This run uses the ASAP7 PDK with modified .lib files. The gates' delay, capacitance and power values were changed, so the results differ from those of the original ASAP7. The other PDK files (.lef, .gds, wire RC) are unchanged.

[config.mk]
export PLATFORM = asap7
export DESIGN_NAME = param_updown_counter
export DESIGN_NICKNAME = d
export VERILOG_FILES = /design/src/rtl/counter_pkg.sv /design/src/rtl/counter_prescaler.sv /design/src/rtl/param_updown_counter.sv
export SDC_FILE = /design/constraint.sdc
export NUM_CORES = 1
export LEC_CHECK = 0
export ABC_AREA = 1
export BUFFER_PORTS_ARGS = -buffer_cell BUFx3_ASAP7_75t_R
export CAP_MARGIN = 0
export CORE_MARGIN = 1
export CORE_UTILIZATION = 40
export CORNER = WC
export CTS_CLUSTER_SIZE = 14
export DETAILED_ROUTE_END_ITERATION = 16
export SLEW_MARGIN = 20
export SYNTH_ARGS = -nofsm -noshare
export SYNTH_HDL_FRONTEND = slang
export SYNTH_SLANG_ARGS = --single-unit
export TNS_END_PERCENT = 100
export WC_NLDM_LIB_FILES = /design/modified/asap7sc7p5t_AO_RVT_SS_nldm_211120.lib /design/modified/asap7sc7p5t_INVBUF_RVT_SS_nldm_220122.lib /design/modified/asap7sc7p5t_OA_RVT_SS_nldm_211120.lib /design/modified/asap7sc7p5t_SIMPLE_RVT_SS_nldm_211120.lib /design/modified/asap7sc7p5t_SEQ_RVT_SS_nldm_220123.lib
[constraint.sdc]
# times in ps, capacitances in fF
create_clock -name clk -period 580 [get_ports clk]
set_input_delay 145 -clock clk [delete_from_list [all_inputs] [get_ports clk]]
set_output_delay 145 -clock clk [all_outputs]
set_load 2 [all_outputs]
[src/rtl/counter_pkg.sv]
// Shared types and constants for the up/down counter family.
// Optional prescaler feature is selected with the COUNTER_PRESCALE_EN macro.
package counter_pkg;

    localparam int unsigned CNT_WIDTH_DEFAULT  = 3;
    localparam int unsigned CNT_MODULO_DEFAULT = 8;

    typedef enum logic {
        DIR_DOWN = 1'b0,
        DIR_UP   = 1'b1
    } cnt_dir_e;

    typedef enum logic {
        MODE_WRAP = 1'b0,
        MODE_SAT  = 1'b1
    } cnt_mode_e;

    // Width of a counter that runs 0..prescale-1; never narrower than 1 bit.
    function automatic int unsigned prescale_width(input int unsigned prescale);
        return (prescale > 1) ? $clog2(prescale) : 1;
    endfunction

endpackage

[src/rtl/counter_prescaler.sv]
// Enable divider: asserts tick_o on every PRESCALE-th en_i cycle.
// Instantiated by param_updown_counter only when COUNTER_PRESCALE_EN is defined;
// also reusable as a baud-rate enable divider.
module counter_prescaler
    import counter_pkg::*;
#(
    parameter int unsigned PRESCALE = 4
) (
    input  logic clk_i,
    input  logic rst_i,
    input  logic clr_i,
    input  logic en_i,
    output logic tick_o
);

    localparam int unsigned     PW   = prescale_width(PRESCALE);
    localparam logic [PW-1:0]   LAST = PW'(PRESCALE - 1);

    logic [PW-1:0] cnt_q;
    logic [PW-1:0] cnt_d;

    assign tick_o = en_i && (cnt_q == LAST);

    // Next prescaler value: clear wins, otherwise count enabled cycles and roll over on tick.
    always_comb begin
        cnt_d = cnt_q;
        if (clr_i) begin
            cnt_d = '0;
        end else if (en_i) begin
            cnt_d = tick_o ? '0 : cnt_q + 1'b1;
        end
    end

    // Prescaler register with synchronous reset.
    always_ff @(posedge clk_i) begin
        if (rst_i) begin
            cnt_q <= '0;
        end else begin
            cnt_q <= cnt_d;
        end
    end

endmodule

[src/rtl/param_updown_counter.sv]
// Mod-MODULO up/down counter with enable, parallel load (clamped), wrap or
// saturate mode, registered terminal-count pulse and sticky overflow flag.
// Define COUNTER_PRESCALE_EN to divide the enable by PRESCALE before stepping.
module param_updown_counter
    import counter_pkg::*;
#(
    parameter int unsigned WIDTH    = CNT_WIDTH_DEFAULT,
    parameter int unsigned MODULO   = CNT_MODULO_DEFAULT,
    parameter int unsigned PRESCALE = 4
) (
    input  logic             clk,
    input  logic             rst,
    input  logic             en,
    input  logic             up,
    input  logic             sat_mode,
    input  logic             load,
    input  logic [WIDTH-1:0] load_val,
    input  logic             clr_ovf,
    output logic [WIDTH-1:0] count,
    output logic             tc,
    output logic             ovf
);

    // An illegal parameter set freezes the counter instead of producing odd wraps.
    localparam logic PARAMS_OK = (WIDTH >= 2) && (WIDTH <= 16) &&
                                 (MODULO >= 2) && (MODULO <= (32'd1 << WIDTH)) &&
                                 (PRESCALE >= 1) && (PRESCALE <= 256);

    // Highest legal count, held one bit wider so MODULO == 2**WIDTH still fits.
    localparam logic [WIDTH:0] MAXV = (WIDTH + 1)'(MODULO - 1);

    logic [WIDTH-1:0] count_q, count_d;
    logic             tc_q, tc_d;
    logic             ovf_q, ovf_d;
    logic             step;
    logic [WIDTH:0]   cnt_ext;
    logic [WIDTH:0]   load_ext;
    cnt_dir_e         dir;
    cnt_mode_e        mode;

`ifdef COUNTER_PRESCALE_EN
    logic pre_tick;

    counter_prescaler #(
        .PRESCALE (PRESCALE)
    ) u_prescaler (
        .clk_i  (clk),
        .rst_i  (rst),
        .clr_i  (load),
        .en_i   (en),
        .tick_o (pre_tick)
    );

    assign step = pre_tick & PARAMS_OK;
`else
    assign step = en & PARAMS_OK;
`endif

    assign dir      = cnt_dir_e'(up);
    assign mode     = cnt_mode_e'(sat_mode);
    assign cnt_ext  = {1'b0, count_q};
    assign load_ext = {1'b0, load_val};

    // Next count and flags: load beats step; a boundary event raises tc and ovf.
    always_comb begin
        count_d = count_q;
        tc_d    = 1'b0;
        ovf_d   = ovf_q & ~clr_ovf;
        if (load) begin
            count_d = (load_ext > MAXV) ? WIDTH'(MAXV) : load_val;
        end else if (step) begin
            if (dir == DIR_UP) begin
                if (cnt_ext == MAXV) begin
                    count_d = (mode == MODE_SAT) ? count_q : '0;
                    tc_d    = 1'b1;
                    ovf_d   = 1'b1;
                end else begin
                    count_d = WIDTH'(cnt_ext + 1'b1);
                end
            end else begin
                if (cnt_ext == '0) begin
                    count_d = (mode == MODE_SAT) ? count_q : WIDTH'(MAXV);
                    tc_d    = 1'b1;
                    ovf_d   = 1'b1;
                end else begin
                    count_d = WIDTH'(cnt_ext - 1'b1);
                end
            end
        end
    end

    // Output registers with synchronous reset.
    always_ff @(posedge clk) begin
        if (rst) begin
            count_q <= '0;
            tc_q    <= 1'b0;
            ovf_q   <= 1'b0;
        end else begin
            count_q <= count_d;
            tc_q    <= tc_d;
            ovf_q   <= ovf_d;
        end
    end

    assign count = count_q;
    assign tc    = tc_q;
    assign ovf   = ovf_q;

endmodule

[asap7_excerpts/config.mk]
# Excerpt of asap7/config.mk
# A value set with ?= is a default, which the design's own settings replace.
export DONT_USE_CELLS          = *x1p*_ASAP7* *xp*_ASAP7*
export DONT_USE_CELLS          += SDF* ICG*
export IO_PLACER_H             ?= M4
export IO_PLACER_V             ?= M5
export PLACE_DENSITY ?= 0.60
export MIN_ROUTING_LAYER       ?= M2
export MIN_CLK_ROUTING_LAYER   ?= M4
export MAX_ROUTING_LAYER       ?= M7
[asap7_excerpts/tech.lef]
# Excerpt of asap7/lef/asap7_tech_1x_201209.lef
LAYER M1
  TYPE ROUTING ;
  DIRECTION VERTICAL ;
  PITCH 0.036 ;
  WIDTH 0.018 ;
END M1
LAYER M2
  TYPE ROUTING ;
  DIRECTION HORIZONTAL ;
  WIDTH 0.018 ;
  PITCH 0.045 0.036 ;
END M2
LAYER M3
  TYPE ROUTING ;
  DIRECTION VERTICAL ;
  PITCH 0.036 ;
  WIDTH 0.018 ;
END M3
LAYER M4
  TYPE ROUTING ;
  DIRECTION HORIZONTAL ;
  PITCH 0.048 ;
  WIDTH 0.024 ;
END M4
LAYER M5
  TYPE ROUTING ;
  DIRECTION VERTICAL ;
  PITCH 0.048 ;
  WIDTH 0.024 ;
END M5
LAYER M6
  TYPE ROUTING ;
  DIRECTION HORIZONTAL ;
  PITCH 0.064 ;
  WIDTH 0.032 ;
END M6
LAYER M7
  TYPE ROUTING ;
  DIRECTION VERTICAL ;
  PITCH 0.064 ;
  WIDTH 0.032 ;
  TYPE ROUTING ;
  DIRECTION VERTICAL ;
END M7
# Excerpt of asap7/lef/asap7sc7p5t_28_R_1x_220121a.lef
SITE asap7sc7p5t
  CLASS CORE ;
  SIZE 0.054 BY 0.270 ;
END asap7sc7p5t
[asap7_excerpts/setRC.tcl]
# Excerpt of asap7/setRC.tcl
# kohm/um and fF/um, for estimates until the routed wires are extracted.
set_layer_rc -layer M2 -resistance 4.62311E-02 -capacitance 1.84542E-01
set_layer_rc -layer M3 -resistance 3.63251E-02 -capacitance 1.53955E-01
set_layer_rc -layer M4 -resistance 2.03083E-02 -capacitance 1.89434E-01
set_layer_rc -layer M5 -resistance 1.93005E-02 -capacitance 1.71593E-01
set_layer_rc -layer M6 -resistance 1.18619E-02 -capacitance 1.76146E-01
set_layer_rc -layer M7 -resistance 1.25311E-02 -capacitance 1.47030E-01
set_wire_rc -signal -resistance 3.23151E-02 -capacitance 1.73323E-01
set_wire_rc -clock -resistance 5.13971E-02 -capacitance 1.44549E-01
[asap7_excerpts/modified/cells.lib]
/* modified .lib: these are not the original PDK's values */
/* Excerpt of the modified library that the flow read. Cells: for some kinds of gate, the type with
   the most instances after synthesis of the first run. It also covers part of the worst setup path
   after synthesis of the first run. Delay tables are given for some arcs of that path, cut to the
   rows and columns near its slews and loads. Further tables are examples, with their first few
   index points only. All files have the units and conditions of the first. Everything else is left
   out. */
/* /design/modified/asap7sc7p5t_AO_RVT_SS_nldm_211120.lib (modified) */
library (asap7sc7p5t_AO_RVT_SS_nldm_211120) {
  delay_model : table_lookup;
  capacitive_load_unit (1,ff);
  leakage_power_unit : "1pW";
  time_unit : "1ps";
  voltage_unit : "1V";
  nom_voltage : 0.63;
  lu_table_template (delay_template_7x7_x1) {
    variable_1 : input_net_transition;
    variable_2 : total_output_net_capacitance;
  }
  power_lut_template (power_template_7x7_x1) {
    variable_1 : input_transition_time;
    variable_2 : total_output_net_capacitance;
  }
  cell (AOI21x1_ASAP7_75t_R) {
    area : 0.11664;
    leakage_power () {
      value : 1555.54;
    }
    pin (Y) {
      direction : output;
      function : "(!A1 * !B) + (!A2 * !B)";
      timing () {
        related_pin : "A2";
        timing_sense : negative_unate;
        timing_type : combinational;
        cell_fall (delay_template_7x7_x1) {
          index_1 ("20, 40");
          index_2 ("0.36, 0.72, 1.44");
          values ( \
            "14.144, 16.1778, 19.836", \
            "18.1064, 20.5035, 24.7951" \
          );
        }
      }
      internal_power () {
        related_pin : "B";
        when : "(!A1 * !A2)";
        rise_power (power_template_7x7_x1) {
          index_1 ("5, 10, 20");
          index_2 ("0.36, 0.72, 1.44");
          values ( \
            "0.218711, 0.221389, 0.223994", \
            "0.214941, 0.216362, 0.220048", \
            "0.210591, 0.21199, 0.213618" \
          );
        }
      }
    }
    pin (A1) {
      direction : input;
      capacitance : 0.864738;
    }
    pin (A2) {
      direction : input;
      capacitance : 0.743696;
    }
    pin (B) {
      direction : input;
      capacitance : 0.895734;
    }
  }
}
/* /design/modified/asap7sc7p5t_INVBUF_RVT_SS_nldm_220122.lib (modified) */
library (asap7sc7p5t_INVBUF_RVT_SS_nldm_211120) {
  lu_table_template (delay_template_7x7_x1) {
    variable_1 : input_net_transition;
    variable_2 : total_output_net_capacitance;
  }
  cell (BUFx6f_ASAP7_75t_R) {
    area : 0.1458;
    leakage_power () {
      value : 6166.9;
    }
    pin (Y) {
      direction : output;
      function : "A";
      timing () {
        related_pin : "A";
        timing_sense : positive_unate;
        timing_type : combinational;
        cell_rise (delay_template_7x7_x1) {
          index_1 ("5, 10, 20");
          index_2 ("2.88, 5.76");
          values ( \
            "33.0589, 39.1573", \
            "36.121, 42.3232", \
            "42.0054, 48.0529" \
          );
        }
      }
    }
    pin (A) {
      direction : input;
      capacitance : 0.850622;
    }
  }
  cell (INVx1_ASAP7_75t_R) {
    area : 0.04374;
    leakage_power () {
      value : 997.093;
    }
    pin (Y) {
      direction : output;
      function : "!A";
      timing () {
        related_pin : "A";
        timing_sense : negative_unate;
        timing_type : combinational;
        cell_rise (delay_template_7x7_x1) {
          index_1 ("40, 80");
          index_2 ("0.72, 1.44");
          values ( \
            "30.2516, 40.2393", \
            "40.0949, 54.0023" \
          );
        }
      }
    }
    pin (A) {
      direction : input;
      capacitance : 0.561403;
    }
  }
}
/* /design/modified/asap7sc7p5t_OA_RVT_SS_nldm_211120.lib (modified) */
library (asap7sc7p5t_OA_RVT_SS_nldm_211120) {
  lu_table_template (delay_template_7x7_x1) {
    variable_1 : input_net_transition;
    variable_2 : total_output_net_capacitance;
  }
  power_lut_template (power_template_7x7_x1) {
    variable_1 : input_transition_time;
    variable_2 : total_output_net_capacitance;
  }
  cell (OAI21x1_ASAP7_75t_R) {
    area : 0.11664;
    leakage_power () {
      value : 2691.99;
    }
    pin (Y) {
      direction : output;
      function : "(!A1 * !A2) + (!B)";
      timing () {
        related_pin : "A1";
        timing_sense : negative_unate;
        timing_type : combinational;
        cell_rise (delay_template_7x7_x1) {
          index_1 ("10, 20, 40");
          index_2 ("0.72, 1.44");
          values ( \
            "18.5056, 23.7181", \
            "21.8942, 27.1198", \
            "27.8787, 34.081" \
          );
        }
      }
      internal_power () {
        related_pin : "B";
        when : "(!A1 * A2)";
        rise_power (power_template_7x7_x1) {
          index_1 ("5, 10, 20");
          index_2 ("0.72, 1.44, 2.88");
          values ( \
            "0.304566, 0.308377, 0.311721", \
            "0.299153, 0.302955, 0.308346", \
            "0.291852, 0.296974, 0.300567" \
          );
        }
      }
    }
    pin (A1) {
      direction : input;
      capacitance : 0.822592;
    }
    pin (A2) {
      direction : input;
      capacitance : 0.699494;
    }
    pin (B) {
      direction : input;
      capacitance : 0.934048;
    }
  }
}
/* /design/modified/asap7sc7p5t_SIMPLE_RVT_SS_nldm_211120.lib (modified) */
library (asap7sc7p5t_SIMPLE_RVT_SS_nldm_211120) {
  lu_table_template (delay_template_7x7_x1) {
    variable_1 : input_net_transition;
    variable_2 : total_output_net_capacitance;
  }
  cell (AND3x1_ASAP7_75t_R) {
    area : 0.08748;
    leakage_power () {
      value : 1643.5;
    }
    pin (Y) {
      direction : output;
      function : "(A * B * C)";
      timing () {
        related_pin : "A";
        timing_sense : positive_unate;
        timing_type : combinational;
        cell_rise (delay_template_7x7_x1) {
          index_1 ("5, 10");
          index_2 ("0.72, 1.44, 2.88");
          values ( \
            "45.3082, 53.5504, 67.8495", \
            "47.0184, 55.2121, 69.552" \
          );
        }
      }
    }
    pin (A) {
      direction : input;
      capacitance : 0.378581;
    }
    pin (B) {
      direction : input;
      capacitance : 0.352682;
    }
    pin (C) {
      direction : input;
      capacitance : 0.352137;
    }
  }
  cell (NAND2x1_ASAP7_75t_R) {
    area : 0.08748;
    leakage_power () {
      value : 1091.29;
    }
    pin (Y) {
      direction : output;
      function : "(!A) + (!B)";
    }
    pin (A) {
      direction : input;
      capacitance : 0.906401;
    }
    pin (B) {
      direction : input;
      capacitance : 0.905955;
    }
  }
  cell (NAND2x2_ASAP7_75t_R) {
    area : 0.1458;
    pin (Y) {
      direction : output;
      function : "(!A) + (!B)";
      timing () {
        related_pin : "B";
        timing_sense : negative_unate;
        timing_type : combinational;
        cell_rise (delay_template_7x7_x1) {
          index_1 ("40, 80, 160");
          index_2 ("2.88, 5.76");
          values ( \
            "51.1691, 68.3087", \
            "68.3379, 91.4241", \
            "92.2974, 124.051" \
          );
        }
      }
    }
    pin (A) {
      direction : input;
      capacitance : 1.7554;
    }
    pin (B) {
      direction : input;
      capacitance : 1.87273;
    }
  }
  cell (NOR2x1_ASAP7_75t_R) {
    area : 0.08748;
    leakage_power () {
      value : 1839.44;
    }
    pin (Y) {
      direction : output;
      function : "(!A * !B)";
    }
    pin (A) {
      direction : input;
      capacitance : 0.723958;
    }
    pin (B) {
      direction : input;
      capacitance : 0.735854;
    }
  }
  cell (NOR2x2_ASAP7_75t_R) {
    area : 0.1458;
    pin (Y) {
      direction : output;
      function : "(!A * !B)";
      timing () {
        related_pin : "B";
        timing_sense : negative_unate;
        timing_type : combinational;
        cell_rise (delay_template_7x7_x1) {
          index_1 ("20, 40");
          index_2 ("1.44, 2.88, 5.76");
          values ( \
            "20.8476, 26.8504, 38.5231", \
            "25.9284, 33.846, 46.4311" \
          );
        }
      }
    }
    pin (A) {
      direction : input;
      capacitance : 1.3938;
    }
    pin (B) {
      direction : input;
      capacitance : 1.48396;
    }
  }
}
/* /design/modified/asap7sc7p5t_SEQ_RVT_SS_nldm_220123.lib (modified) */
library (asap7sc7p5t_SEQ_RVT_SS_nldm_220123) {
  lu_table_template (delay_template_7x7) {
    variable_1 : input_net_transition;
    variable_2 : total_output_net_capacitance;
  }
  power_lut_template (passive_power_template_7x1) {
    variable_1 : input_transition_time;
  }
  cell (DFFHQNx1_ASAP7_75t_R) {
    area : 0.2916;
    leakage_power () {
      value : 2927.86;
    }
    pin (QN) {
      direction : output;
      function : "IQN";
      timing () {
        related_pin : "CLK";
        timing_sense : non_unate;
        timing_type : rising_edge;
        cell_fall (delay_template_7x7) {
          index_1 ("5, 10");
          index_2 ("2.88, 5.76");
          values ( \
            "130.978, 158.585", \
            "133.619, 161.234" \
          );
        }
      }
    }
    pin (CLK) {
      direction : input;
      capacitance : 0.41984;
      internal_power () {
        when : "(!D * !QN)";
        fall_power (passive_power_template_7x1) {
          index_1 ("5, 10, 20");
          values ( \
            "0.505458, 0.503103, 0.498514" \
          );
        }
      }
    }
    pin (D) {
      direction : input;
      capacitance : 0.493242;
    }
    ff (IQN,IQNN) {
      clocked_on : "CLK";
      next_state : "!D";
    }
  }
}
(results with the modified .lib)
---- Word-level counts from Yosys, hierarchy flattened ----
Cells that the tools add are included.
word-level totals
  output and inout bits ................... 5
  logic and storage cells ................. 32
  flip-flop bits (word level) ............. 5
  input port bits ......................... 10
cells by class
  multiplexer cells ....................... 16
  add/subtract/negate cells ............... 2
  bitwise logic cells ..................... 3
  order comparisons ....................... 1
  reduce and logical (&&, ||, !) cells .... 4
  equality and inequality tests ........... 3
operators by type and width
  kind                                                  number
  two-way mux 3 bit                                     8
  two-way mux 1 bit                                     8
  inequality test 4 bit, second input constant          2
  logical NOT 4 bit                                     1
  adder 3 x 1 -> 3 bit, second input constant           1
  == test 3 bit, second input constant                  1
  greater-than comparator 3 bit, second input constant  1
  AND reduction 3 bit                                   1
  OR reduction 3 bit                                    1
  subtractor 3 x 1 -> 3 bit, second input constant      1
  inverter 1 bit                                        2
  nonzero test 2 bit                                    1
  bitwise AND 1 bit                                     1

---- Longest topological paths before layout ----
Gate-level depths: netlist of the first run.
  depth in word-level cells ............... 6
  gate-level depth with buffers ........... 7
  depth with buffers taken out ............ 7

---- Least setup slack after synthesis of the first run ----
OpenSTA, ideal clock, no wires.
  kind .................................... reg-to-reg
  start ................................... register count_q[0] (netlist: count[0])
  end ..................................... register count_q[2] (netlist: count[2])
  period minus slack after synthesis ...... 450.9 ps
  buffers on the path ..................... 0
  setup time .............................. 43.4 ps
  path slack .............................. 129.1 ps
  required time ........................... 536.6 ps
  arrival time ............................ 407.5 ps
  stages on the path, launching flop included .. 8
  cell sequence ........................... DFFHQNx1 > NAND2x2 > NOR2x1 > INVx1 > AOI21x1 > OAI21x1 > NOR2x1 > NOR2x2
on the way
  cells in the longest elaborated chain, start to end .. 5
  elaborated cells between the ends (all ways) .. 12
  classes of those cells .................. add/sub (2); eq/ne (3); mux (5); reduce/logical (2)
RTL lines
  what                                               RTL line                                                RTL
  from (decl)                                        param_updown_counter.sv:32                              logic [WIDTH-1:0] count_q, count_d;
  from (signal assigned)                             param_updown_counter.sv:99                              count_q <= count_d;
  subtractor 3 x 1 -> 3 bit (tied with other cells)  param_updown_counter.sv:86                              count_d = WIDTH'(cnt_ext - 1'b1);
  two-way mux 3 bit (on tied branches)               param_updown_counter.sv:81, param_updown_counter.sv:73
  two-way mux 3 bit                                  param_updown_counter.sv:72                              if (dir == DIR_UP) begin
  two-way mux 3 bit                                  param_updown_counter.sv:71                              end else if (step) begin
  two-way mux 3 bit                                  param_updown_counter.sv:69                              if (load) begin
Parallel ways exist; a longest one is shown, timed or not. The select of a mux whose other input is x is not followed.
A chain may end at the register's enable or synchronous reset.

---- Worst setup path in the final report of the first run ----
  start ................................... register count_q[2] (netlist: count[2])
  end ..................................... output port count[2]
RTL lines
  what       RTL line                    RTL
  to (decl)  param_updown_counter.sv:19  output logic [WIDTH-1:0] count,
No word-level cell between the ends.

---- The excerpt's cells in the synthesized netlist of the first run ----
cells by type
  cell type                     number  area (um^2)
  OAI21x1                       9       1.050
  INVx1                         7       0.306
  AOI21x1                       6       0.700
  NOR2x1                        6       0.525
  DFFHQNx1                      5       1.458
  NOR2x2                        4       0.583
  BUFx6f                        3       0.437
  NAND2x1                       3       0.262
  AND3x1                        2       0.175
  NAND2x2                       1       0.146
  types not in the excerpt (8)  12      1.298
  all cells                     58      6.940

---- Cell delays on the worst setup path before layout of the first run ----
OpenSTA, ideal clock, no wires.
start of the path
  kind .................................... reg-to-reg
  launch clock arrival .................... 0.0 ps
arcs
  cell type  timing arc  edges       input slew (ps)  fanout  load (fF)  arc delay (ps)
  DFFHQNx1   CLK->QN     rise->fall  0.0              4       4.77       146.5
  NAND2x2    B->Y        fall->rise  105.1            4       3.80       84.1
  NOR2x1     B->Y        rise->fall  100.1            2       1.38       47.3
  INVx1      A->Y        fall->rise  47.6             1       0.74       32.5
  AOI21x1    A2->Y       rise->fall  38.0             1       0.81       20.6
  OAI21x1    A1->Y       fall->rise  36.4             1       0.74       26.9
  NOR2x1     B->Y        rise->fall  32.1             1       1.48       29.3
  NOR2x2     B->Y        fall->rise  37.6             1       0.49       20.3
end of the path
  arrival time ............................ 407.5 ps
  required time ........................... 536.6 ps
  path slack .............................. 129.1 ps

(results with the modified .lib)
==> results.py, run 1 <==
metrics = {
    "outcome": {
        "status": "finished, final reports clean",
    },
    "logic_synthesis": {
        "synth_nets": 68,
        "yosys-top-cells-count": "9 x OAI21x1, 7 x INVx1, 6 x AOI21x1, 6 x NOR2x1, 5 x DFFHQNx1",
        "synth_warnings": 1,
        "syn_inst": 58,
        "yosysTopAreaCell": "DFFHQNx1",
        "post-synth-top-count-cell": "OAI21x1",
        "synthTopCellsByArea": "DFFHQNx1 21%, OAI21x1 15%, AOI21x1 10%",
        "synthDistinctLibCells": 18,
        "yosysSeqAreaShare_pct": 21.0,
        "synth.cell_area_um2": 6.94,
        "avgSynthCellArea_um2": 0.120,
        "async_reset_ff_share_pct": 0,
        "ys_ff_latch": 5,
        "synth_top_area_share_pct": 21.0,
        "ys.flop_type": "DFFHQNx1",
    },
    "cts": {
        "cts_buffers": 3,
        "clkLatencyLatePin_ps": 86,
        "ctsRootBufferMaster": "BUFx2",
        "postCtsSetupRepairBufs": 0,
        "clock_sinks": 5,
        "hold_buffers": 0,
        "clock_path_buffers": 2,
        "cts_tree": "done",
        "clk_pin_slew_worst_paths_ps": 30,
        "cts-htree-levels": 1,
        "cts_resized": 0,
    },
    "route": {
        "drc": 0,
        "m2_length_um": 40,
        "drt-total-wl_um": 109,
        "m4_length_um": 12,
        "vias_per_cell": 4.76,
        "wl_per_cell_um": 1.06,
        "dr_wl_m3_um": 47,
        "antenna_left": 0,
        "vias": 490,
        "dr.first_iter.drc_count": 0,
        "dr.pass1.iters": 1,
    },
    "timing": {
        "min_period_ps": 529,
        "slew_viol_final": 0,
        "slew_headroom_pct": 56.5,
        "layout_setup_ws_ps": 51.1,
        "setup_tns_ps": 0,
        "fmax_mhz": 1890,
        "worst_pin_slew_ps": 139,
        "rsz0062_at_grt": "false",
        "hold_viol": 0,
        "period_share_pct": 91.2,
        "clock_skew_ps": 4.06,
        "setup_violations": 0,
    },
    "die": {
        "die_height_um": 6.17,
        "core_region_area_um2": 16.6,
        "rows": 15,
        "start_util_pct": 41.8,
        "die_x_um": 6.17,
        "pin_count": 15,
        "dieArea_um2": 38.0,
    },
    "setup_path": {
        "crit_slowest_cell": "DFFHQNx1",
        "crit_arrival_ps": 384,
        "critical_path.top_delay_family": "flip-flops",
        "startpoint_type": "register",
        "path_class": "register to primary output",
        "path_buf_inv": 2,
        "cp-end-kind": "primary output",
        "path_cells": "INVx4, BUFx3",
        "path_max_fanout": 5,
        "crit_path_max_incr_delay_ps": 166,
        "cp.required_ps": 435,
    },
    "place": {
        "dpl_worst_slack_ps": 103,
        "place.gp.congestion": 0.465,
        "hpwlAfterDp_um": 96.3,
        "portBuffers": 14,
        "dpl_cell_area_um2": 8.60,
    },
    "global_route": {
        "grt_use_total_pct": 4.31,
        "grt_pass1_vias": 513,
        "grt-ovfl-total": 0,
        "grt_max_degree": 8,
        "grt_pass1_wl_um": 196,
    },
    "layout": {
        "nFillCells": 114,
        "drive_gt1_share_pct": 43.8,
        "fin_area_um2": 8.94,
        "synthToLayoutAreaGrowth_pct": 28.8,
        "final_net_count": 84,
        "final_util_pct": 53.8,
        "diodes": 0,
    },
    "run": {
        "drv_cap": 0,
    },
    "pwr": {
        "pwr_density_cell_nw_per_um2": 3790,
        "power_uw": 33.9,
        "ir_drop_uv": 1030,
        "leakagePower_nw": 117,
    },
    "worst_hold_path": {
        "hold_class": "input pin to register",
    },
}
==> per-stage QoR <==
step / std cells / hold WS [ps]
final: 103 / 83.7
after global routing: 103 / 81.0
after CTS: 103 / 83.1
after detailed placement: 99 / 144
after global placement: 99 / 142
after floorplan: 58 / 134
==> power by group <==
group	total, mW	leakage [nW]	internal, mW	switching (mW)
Clock	0.0123	5.40	0.00935	0.00299
Combinational	0.0108	99.1	0.00562	0.00505
Sequential	0.0108	12.7	0.00981	0.000935
Total	0.0339	117	0.0248	0.00897
==> worst register-to-register path, stage by stage (launching register included) <==
cell and delay (ps):
DFFHQNx1 168, NAND2x2 91, NOR2x1 50, INVx1 34, AOI21x1 21, OAI21x1 29
NOR2x1 31, NOR2x2 21
==> cell type report <==
cell class	count	area, um2	share of cell area (%)
well taps	30	0.875	9.79
clock buffers	4	0.335	3.75
inverters	13	0.700	7.83
flip-flops and latches	5	1.46	16.3
multi-input cells	37	4.34	48.6
repair buffers	14	1.22	13.7
==> kinds of logic after synthesis <==
logic type / synth area share, %
simple gates: 33.2
buf+inv: 16.4
compound gates: 29.4
flops: 21.0
==> state kept, by name, indices dropped and copies added, names as in the netlist <==
name   cells
count      3
tc         1
ovf        1
==> metal layers <==
layer	global-route usage, %	part of all wire [%]
M2	8.52	37
M3	7.40	43
M4	2.84	11
M5	2.79	7.3
M6	0	0
M7	0	0
==> path summary, 6_finish.rpt <==
check | end | slack [ps] | from | depth (start not counted)
worst max-delay path | count[2] | 51 | count[2] | 2
worst min-delay path | count[0] | 84 | rst | 2
worst max register to register | count[2] | 108 | count[0] | 7
worst min register to register | ovf | 143 | ovf | 2
==> placed cells by master, fill, tap and decap left out <==
cell / n
AND3x1: 2
AO21x1: 1
AO21x2: 1
AOI21x1: 6
BUFx2: 3
BUFx3: 14
BUFx5: 1
DFFHQNx1: 5
INVx1: 7
INVx2: 4
INVx3: 1
INVx4: 1
NAND2x1: 3
NAND2x2: 1
NOR2x1: 6
NOR2x2: 4
NOR3x1: 2
NOR3x2: 1
OA21x2: 1
OAI21x1: 9
Note: power is estimated with default switching activity, not from simulation.
==> run 2: changes to the inputs <==
ABC_AREA = not set   (was 1)
CORE_AREA = 1 1 5.1 5.3   (was not set)
CORE_MARGIN = not set   (was 1)
CORE_UTILIZATION = not set   (was 40)
DIE_AREA = 0 0 6.1 6.3   (was not set)
GPL_TIMING_DRIVEN = 0   (was not set)
(results with the modified .lib)
==> run 2 against run 1 <==
Via count shrank 1.4%; sequential share of layout area grew 1.0 points; global-route usage decreased by 0.27 points; cell count is 5.8% lower; worst setup slack improved by 25 ps; worst hold slack got worse by 1.3 ps; utilization down 2.5 points; wire length increased by 1.8%; combinational power is 14% lower; first-iteration DRC count up 2; critical path type unchanged; largest power group unchanged.
==> results.py, run 2 <==
metrics = {
    "die": {
        "die_x_um": 6.10,
        "start_util_pct": 37.0,
        "pin_count": 15,
        "die_height_um": 6.30,
        "dieArea_um2": 38.4,
        "rows": 15,
        "core_region_area_um2": 16.4,
    },
    "global_route": {
        "grt_max_degree": 9,
        "grt_use_total_pct": 4.04,
        "grt-ovfl-total": 0,
        "grt_pass1_vias": 481,
        "grt_pass1_wl_um": 192,
    },
    "layout": {
        "fin_area_um2": 8.41,
        "final_util_pct": 51.3,
        "final_common_cell": "BUFx3",
        "nFillCells": 109,
        "final_net_count": 78,
        "diodes": 0,
        "drive_gt1_share_pct": 61.2,
        "most-common-layout-cells": "15 x BUFx3, 5 x INVx1, 5 x DFFHQNx1",
        "multi_input_area_um2": 3.51,
        "seqCellArea_um2": 1.46,
        "largest_reg_flops": 3,
        "synthToLayoutAreaGrowth_pct": 38.7,
    },
    "timing": {
        "rsz0062_at_grt": "false",
        "setup_tns_ps": 0,
        "layout_setup_ws_ps": 76.4,
        "worst_pin_slew_ps": 99.8,
        "setup_violations": 0,
        "slew_viol_final": 0,
        "hold_viol": 0,
        "min_period_ps": 504,
        "fmax_mhz": 1990,
        "period_share_pct": 86.8,
        "slew_headroom_pct": 68.8,
        "clock_skew_ps": 4.36,
    },
    "place": {
        "hpwlAfterDp_um": 91.1,
        "portBuffers": 13,
        "place.gp.congestion": 0.486,
        "dpl_worst_slack_ps": 91.0,
        "dpl_cell_area_um2": 8.08,
    },
    "setup_path": {
        "cp-end-kind": "primary output",
        "critical_path.top_delay_family": "flip-flops",
        "cp.required_ps": 435,
        "crit_slowest_cell": "DFFHQNx1",
        "startpoint_type": "register",
        "path_max_fanout": 6,
        "crit_arrival_ps": 359,
        "path_class": "register to primary output",
        "crit_path_max_incr_delay_ps": 149,
        "path_cells": "INVx2, BUFx3",
        "path_buf_inv": 2,
    },
    "cts": {
        "cts-htree-levels": 1,
        "clk_pin_slew_worst_paths_ps": 30,
        "cts_buffers": 3,
        "clock_sinks": 5,
        "hold_buffers": 0,
        "postCtsSetupRepairBufs": 0,
        "cts_tree": "done",
        "clock_path_buffers": 2,
        "clkLatencyLatePin_ps": 85,
        "ctsRootBufferMaster": "BUFx2",
        "cts_resized": 0,
    },
    "logic_synthesis": {
        "synth_nets": 60,
        "synthTopCellsByArea": "DFFHQNx1 24%, OR3x1 5.8%, OA21x2 5.0%",
        "ys.flop_type": "DFFHQNx1",
        "ys_ff_latch": 5,
        "yosys-top-cells-count": "5 x DFFHQNx1, 5 x INVx1, 4 x OR3x1",
        "synth_top_area_share_pct": 24.0,
        "synthDistinctLibCells": 27,
        "yosysSeqAreaShare_pct": 24.0,
        "avgSynthCellArea_um2": 0.121,
        "syn_inst": 50,
        "yosysTopAreaCell": "DFFHQNx1",
        "async_reset_ff_share_pct": 0,
        "synth_warnings": 1,
        "synth.cell_area_um2": 6.07,
    },
    "worst_hold_path": {
        "hold_class": "input pin to register",
    },
    "route": {
        "vias": 483,
        "m2_length_um": 42,
        "drt-total-wl_um": 111,
        "vias_per_cell": 4.98,
        "dr_wl_m3_um": 46,
        "wl_per_cell_um": 1.14,
        "antenna_left": 0,
        "dr.pass1.iters": 3,
        "highest_layer": "M5",
        "drc": 0,
        "m4_length_um": 17,
        "dr.first_iter.drc_count": 2,
    },
    "outcome": {
        "status": "finished, final reports clean",
    },
    "pwr": {
        "pwr_density_cell_nw_per_um2": 3760,
        "ir_drop_uv": 1310,
        "power_uw": 31.6,
        "leakagePower_nw": 117,
    },
    "run": {
        "drv_cap": 0,
    },
}
run 2: cell types whose count changed after synthesis, sizes merged, moves of 3 or more:
cell	change
NAND2	-3
OAI21	-9
OR3	+4
NOR2	-8
AND2	+3
AOI21	-4
NOR3	-3
OR2	+3
INV	-4
run 2: layout make-up:
| class | instances | area share [%] |
|---|---|---|
| multi-input cells | 32 | 41.8 |
| flip-flops and latches | 5 | 17.3 |
| repair buffers | 13 | 13.5 |
| well taps | 30 | 10.4 |
| plain buffers | 4 | 6.93 |
| inverters | 9 | 6.07 |
| clock buffers | 4 | 3.99 |
run 2: cells by family (layout without fill, tap and decap cells):
logic type | Yosys count | count (layout) | share of synthesized area, %
DFF | 5 | 5 | 24.0
buffers and inverters | 13 | 30 | 18.0
and+or+nand+nor | 19 | 19 | 30.3
xor gates and xnor gates | 1 | 1 | 2.64
AOI/OAI and AO/OA | 12 | 12 | 25.0
run 2: power by group:
group          leakage [nW]  internal [mW]  switching [mW]  total (mW)
clock                  5.40        0.00935         0.00291      0.0123
combinational          99.1        0.00619         0.00300     0.00928
sequential             12.6        0.00965        0.000439      0.0101
run 2: layer usage:
metal,up-vias,GRT usage [%]
M1,211,-
M2,238,8.49
M3,28,6.43
M4,6,3.67
M5,0,1.74
M6,0,0
M7,-,0
run 2: final timing paths:
path	cells past startpoint	start	slack [ps]	to
worst max-delay path	2	count[1]	76	count[1]
worst min-delay path	2	rst	82	count[0]
worst max register to register	5	count[0]	129	count[1]
worst min register to register	2	ovf	136	ovf
run 2: stage by stage:
step / hold slack (ps) / std cells
6_report: 82.3 / 97
5_1_grt: 75.9 / 97
3_5_place_dp: 136 / 93
2_1_floorplan: 132 / 50
3_3_place_gp: 134 / 93
4_1_cts: 81.6 / 97
